===== src/rtl/ahb_interconnect_n.sv =====
// AHB-Lite 1:N interconnect with a built-in default (ERROR) subordinate,
// a per-subordinate wait-state watchdog and sticky quarantine of hung peripherals.
module ahb_interconnect_n #(
  parameter int unsigned                  NUM_SLV  = 3,
  parameter int unsigned                  ADDR_W   = 32,
  parameter int unsigned                  DATA_W   = 32,
  parameter logic [NUM_SLV*ADDR_W-1:0]    SLV_BASE = {32'h0000_2000, 32'h0000_1000, 32'h0000_0000},
  parameter logic [NUM_SLV*ADDR_W-1:0]    SLV_MASK = {3{32'hFFFF_F000}},
  parameter int unsigned                  TIMEOUT  = 255
) (
  input  logic                        clk,
  input  logic                        reset,
  input  logic [ADDR_W-1:0]           s_haddr_i,
  input  logic                        s_hwrite_i,
  input  logic [2:0]                  s_hsize_i,
  input  logic [2:0]                  s_hburst_i,
  input  logic [3:0]                  s_hprot_i,
  input  logic [1:0]                  s_htrans_i,
  input  logic                        s_hmastlock_i,
  input  logic [DATA_W-1:0]           s_hwdata_i,
  output logic                        s_hready_o,
  output logic                        s_hresp_o,
  output logic [DATA_W-1:0]           s_hrdata_o,
  output logic [NUM_SLV-1:0]          m_hsel_o,
  output logic [ADDR_W-1:0]           m_haddr_o,
  output logic                        m_hwrite_o,
  output logic [2:0]                  m_hsize_o,
  output logic [2:0]                  m_hburst_o,
  output logic [3:0]                  m_hprot_o,
  output logic [1:0]                  m_htrans_o,
  output logic                        m_hmastlock_o,
  output logic [DATA_W-1:0]           m_hwdata_o,
  output logic                        m_hready_o,
  input  logic [NUM_SLV-1:0]          m_hreadyout_i,
  input  logic [NUM_SLV-1:0]          m_hresp_i,
  input  logic [NUM_SLV*DATA_W-1:0]   m_hrdata_i,
  output logic [NUM_SLV-1:0]          quarantine_o,
  output logic                        decode_err_o,
  input  logic [NUM_SLV-1:0]          qclr_i
);

  localparam logic [1:0]        ST_OK    = 2'd0;
  localparam logic [1:0]        ST_ERR1  = 2'd1;
  localparam logic [1:0]        ST_ERR2  = 2'd2;
  localparam bit                WDOG_EN  = (TIMEOUT > 0);
  localparam int unsigned       CNT_W    = WDOG_EN ? $clog2(TIMEOUT + 1) : 1;
  localparam int unsigned       CNT_LIM  = WDOG_EN ? TIMEOUT - 1 : 0;
  localparam logic [CNT_W-1:0]  CNT_LAST = CNT_W'(CNT_LIM);

  // owner_q is one-hot SLV(i); all-zero means NONE in ST_OK and DEF in the error states
  logic [1:0]          state_q, state_d;
  logic [NUM_SLV-1:0]  owner_q, owner_d;
  logic [CNT_W-1:0]    cnt_q, cnt_d;
  logic [NUM_SLV-1:0]  quar_q, quar_d;
  logic                decerr_q, decerr_d;

  logic [NUM_SLV-1:0]  match_c, hit_c;
  logic                active_c, any_hit_c, stall_c, timeout_c;
  logic                own_rdy_c, own_rsp_c, hready_c;
  logic [DATA_W-1:0]   own_rdata_c;

  // Address decode: quarantined subordinates never match, lowest index wins
  always_comb begin
    match_c = '0;
    hit_c   = '0;
    for (int i = 0; i < int'(NUM_SLV); i++) begin
      match_c[i] = ((s_haddr_i & SLV_MASK[i*ADDR_W +: ADDR_W]) == SLV_BASE[i*ADDR_W +: ADDR_W])
                   && !quar_q[i];
    end
    for (int i = int'(NUM_SLV) - 1; i >= 0; i--) begin
      if (match_c[i]) begin
        hit_c    = '0;
        hit_c[i] = 1'b1;
      end
    end
  end

  assign active_c  = s_htrans_i[1];
  assign any_hit_c = |hit_c;

  assign m_hsel_o      = (active_c && !reset) ? hit_c : '0;
  assign m_haddr_o     = s_haddr_i;
  assign m_hwrite_o    = s_hwrite_i;
  assign m_hsize_o     = s_hsize_i;
  assign m_hburst_o    = s_hburst_i;
  assign m_hprot_o     = s_hprot_i;
  assign m_htrans_o    = s_htrans_i;
  assign m_hmastlock_o = s_hmastlock_i;
  assign m_hwdata_o    = s_hwdata_i;

  // Response of the subordinate owning the data phase (NONE gives an OKAY idle)
  always_comb begin
    own_rdy_c   = 1'b1;
    own_rsp_c   = 1'b0;
    own_rdata_c = '0;
    for (int i = 0; i < int'(NUM_SLV); i++) begin
      if (owner_q[i]) begin
        own_rdy_c   = m_hreadyout_i[i];
        own_rsp_c   = m_hresp_i[i];
        own_rdata_c = m_hrdata_i[i*DATA_W +: DATA_W];
      end
    end
  end

  always_comb begin
    hready_c   = own_rdy_c;
    s_hresp_o  = own_rsp_c;
    s_hrdata_o = own_rdata_c;
    case (state_q)
      ST_ERR1: begin
        hready_c   = 1'b0;
        s_hresp_o  = 1'b1;
        s_hrdata_o = '0;
      end
      ST_ERR2: begin
        hready_c   = 1'b1;
        s_hresp_o  = 1'b1;
        s_hrdata_o = '0;
      end
      default: ;
    endcase
  end

  assign s_hready_o   = hready_c;
  assign m_hready_o   = hready_c;
  assign quarantine_o = quar_q;
  assign decode_err_o = decerr_q;

  assign stall_c   = |(owner_q & ~m_hreadyout_i);
  assign timeout_c = WDOG_EN && stall_c && (cnt_q == CNT_LAST);

  // Next state: watchdog abort overrides everything, else owner follows accepted address phases
  always_comb begin
    state_d  = state_q;
    owner_d  = owner_q;
    cnt_d    = '0;
    quar_d   = quar_q;
    decerr_d = 1'b0;

    if (WDOG_EN && stall_c) begin
      cnt_d = cnt_q + CNT_W'(1);
    end

    for (int i = 0; i < int'(NUM_SLV); i++) begin
      if (qclr_i[i] && m_hreadyout_i[i] && !owner_q[i]) begin
        quar_d[i] = 1'b0;
      end
    end

    if (timeout_c) begin
      quar_d  = quar_d | owner_q;
      cnt_d   = '0;
      owner_d = '0;
      state_d = ST_ERR1;
    end else if (state_q == ST_ERR1) begin
      state_d = ST_ERR2;
    end else if (hready_c) begin
      if (active_c && any_hit_c) begin
        owner_d = hit_c;
        state_d = ST_OK;
      end else if (active_c) begin
        owner_d  = '0;
        state_d  = ST_ERR1;
        decerr_d = 1'b1;
      end else begin
        owner_d = '0;
        state_d = ST_OK;
      end
    end
  end

  always_ff @(posedge clk or posedge reset) begin
    if (reset) begin
      state_q  <= ST_OK;
      owner_q  <= '0;
      cnt_q    <= '0;
      quar_q   <= '0;
      decerr_q <= 1'b0;
    end else begin
      state_q  <= state_d;
      owner_q  <= owner_d;
      cnt_q    <= cnt_d;
      quar_q   <= quar_d;
      decerr_q <= decerr_d;
    end
  end

endmodule

===== config.mk =====
export PLATFORM = ihp-sg13g2
export DESIGN_NAME = ahb_interconnect_n
export DESIGN_NICKNAME = d
export VERILOG_FILES = /design/src/rtl/ahb_interconnect_n.sv
export SDC_FILE = /design/constraint.sdc
export NUM_CORES = 1
export LEC_CHECK = 0
export ABC_AREA = 1
export BUFFER_PORTS_ARGS = -buffer_cell sg13g2_buf_2
export CAP_MARGIN = 20
export CELL_PAD_IN_SITES_DETAIL_PLACEMENT = 1
export CELL_PAD_IN_SITES_GLOBAL_PLACEMENT = 2
export CORE_UTILIZATION = 15
export DETAILED_ROUTE_END_ITERATION = 10
export PLACE_DENSITY_LB_ADDON = 0.3
export SLEW_MARGIN = 20
export SYNTH_ARGS = -nofsm -noshare
export SYNTH_HDL_FRONTEND = slang
export SYNTH_SLANG_ARGS = --single-unit
export TNS_END_PERCENT = 1

===== constraint.sdc =====
create_clock -name clk -period 1.2 [get_ports clk]
set_clock_uncertainty 0.2 [all_clocks]
set_input_delay 0.18 -clock clk [delete_from_list [all_inputs] [get_ports clk]]
set_output_delay 0.18 -clock clk [all_outputs]
set_load 0.02 [all_outputs]

==> impl_metrics.tcl <==
set metrics [dict create \
    status "complete, but fails checks" \
    failed_checks "setup timing" \
    worstSetupPathType "reg2out" \
    seq_area_frac_synth_pct 23.0 \
    period_needed_ps 1320 \
    routed_wl_mm 14.8 \
    diodes 0 \
    setup_viol 43 \
    fmax_mhz 757 \
    start_util_pct 15.4 \
    place_worst_setup_slack_ps -70.2 \
    coreArea_sq_um 23400 \
    reg2reg_slack_ps -60 \
    syn-num-nets 518 \
    grt_use_total_pct 5.26 \
    fin_ws_ps -121 \
    cts.sinks 17 \
    min_path_type "reg2reg" \
    ir_worst_vdd_uv 12100 \
    tap_cells 0 \
    grt.overflow.total 0 \
    cts_tree "built" \
    syn_inst 333 \
    synth_cell_types 25 \
    maxSlewHeadroom_pct 90.5 \
    maxCapViolCount 0 \
    grt_pass1_vias 3054 \
    finalHoldViolCount 0 \
    cts_buffers 5 \
    power_mw 2.78 \
    wl_per_cell_um 29.2 \
    grt_start_max_net_pins 9 \
    drt_iter0_drc 109 \
    grt_pass1_wl_mm 21.6 \
    hpwl_mm 13.0 \
    period_share_pct 110 \
    grt_use_metal2_pct 11.7 \
    synth.avg_cell_area_sq_um 10.9 \
    drv_fanout 0 \
    port_buffers 190 \
    insertion_delay_ps 140 \
    drive_gt1_share_pct 53.5 \
    layout_commonest_cell "buf_2" \
    tightest_slew_ps 238 \
    nets 689 \
    drc_errors 0 \
    io_pins 305 \
    r2r-end "owner_q[1]" \
    startpoint_type "register" \
    num_vias 2725 \
    globalRoute.busiestLayer "Metal2" \
    reg2reg_depth 10 \
    path_max_fanout 4 \
    die_y_um 190 \
    fin_util_pct 24.0 \
    dp.cells 489 \
    fin_cells 505 \
    gp_congestion 0.595 \
    whs_path_depth 1 \
    antenna_found_initial 0 \
    htreeDepth 2 \
    finalSetupTns_ps -3010 \
    areaGrowthSynthToFinish_pct 55.1 \
    power.leakage_nw 1090 \
    critPathRequiredTime_ps 820 \
    drtPass1Iterations 4 \
    yosysWarnings 1 \
    grt.metal3_usage_pct 9.37 \
    cp-end-kind "primary output" \
    powerDensity_nw_per_um2 495 \
    clock-root-buffer "buf_8" \
    crit_arrival_ps 940 \
    final_cell_mix "buf_2 (198), nor2_1 (55), buf_1 (44)" \
    die_area_sq_um 36200 \
    synthesis.area_sq_um 3620 \
    fillers 1888 \
    metal4_usage_pct 0.135 \
    clockBufferDepth 2 \
    rsz0062_at_grt "yes" \
    r2r_start "state_q[0]" \
    clk_pin_slew_ps 20 \
    ys_ff_latch 17 \
    die_width_um 190 \
    viasPerCell 5.40 \
    slew_violations 0 \
    hold_end "cnt_q[0]" \
    postRouteAntennaNets 0 \
    worstHoldStart "cnt_q[0]" \
    rows 40 \
]
stage by stage:
stage,hold slack (ps),area [sq um]
6_report,74.5,5620
5_1_grt,76.5,5620
4_1_cts,77.8,5560
3_5_place_dp,106,5180
3_3_place_gp,98.7,5180
2_1_floorplan,71.3,3620
synthesized netlist by cell type:
master     n  share of area [%]
nor2b_1    3               0.75
nor3_1    11                2.8
inv_4      1               0.30
buf_1     88                 18
a21o_1     2               0.70
nand4_1    1               0.30
nor2_2     8                2.4
nor2b_2    4                1.4
inv_8      1               0.50
o21ai_1   37                9.3
buf_8      2                1.3
and2_1     2               0.50
a221oi_1  32                 13
nand3_1    3               0.75
a22oi_1    3               0.90
nor2_1    58                 12
inv_2      3               0.60
dfrbpq_1  17                 23
a21oi_1    3               0.75
nand2b_1   3               0.75
nand2_2   10                3.0
nand2_1   17                3.4
nor3_2     1               0.45
inv_1     17                2.6
buf_2      6                1.5
cell type report:
cell class	instances	area [sq um]	share of cell area, %
clock inverters	3	16.3	0.291
clock buffers	5	118	2.10
repair buffers	260	2520	44.9
multi-input cells	198	1950	34.7
flip-flops and latches	17	846	15.1
inverters	22	165	2.94
flip-flops by register name, summed over array words and instances, names as in the netlist:
name and flops:
cnt_q 8, state_q 2, owner_q 3, decode_err_o 1, quarantine_o 3
metal layers:
metal   wire length, um  part of all wire, %
Metal5                0                    0
Metal4              136                 0.92
Metal3             7550                   51
Metal2             7080                   48
worst max path at each step:
| stage | to | start |
|---|---|---|
| 2_1_floorplan | m_hsel_o[0] | reset |
| 3_3_place_gp | s_hrdata_o[5] | owner_q[0] |
| 3_5_place_dp | s_hrdata_o[6] | state_q[1] |
| 4_1_cts | s_hrdata_o[0] | owner_q[1] |
| 5_1_grt | m_hready_o | state_q[1] |
| 6_report | m_hready_o | state_q[0] |
worst max-delay path, cell delays in order, from the launching register on:
cell and delay, ps:
dfrbpq_2 190, inv_2 40, nand2_2 40, nand2_2 100, buf_2 110, nor2_2 50
nand2_2 60, nand2_2 100, buf_8 100
logic make-up after synthesis:
group	count (synthesis)	synth area share, %
AND/OR/NAND/NOR	121	28.1
buffers and inverters	118	24.4
AO/OA/AOI/OAI	77	24.5
flip-flops	17	23.0
repair_timing:
| action | in CTS | in global routing |
|---|---|---|
| hold endpoints to repair | 0 | 0 |
| hold buffers | 0 | 0 |
| endpoints found under the setup margin | 45 | 55 |
| setup buffers | 8 | 0 |
| pin swaps | 28 | 12 |
| gates resized for setup | 32 | 12 |
report_power, final:
group | switching (mW) | internal [mW] | total (mW)
sequential | 0.0230 | 0.839 | 0.862
combinational | 0.715 | 0.721 | 1.44
clock | 0.163 | 0.314 | 0.478
Power figures use the tool's default switching activity.
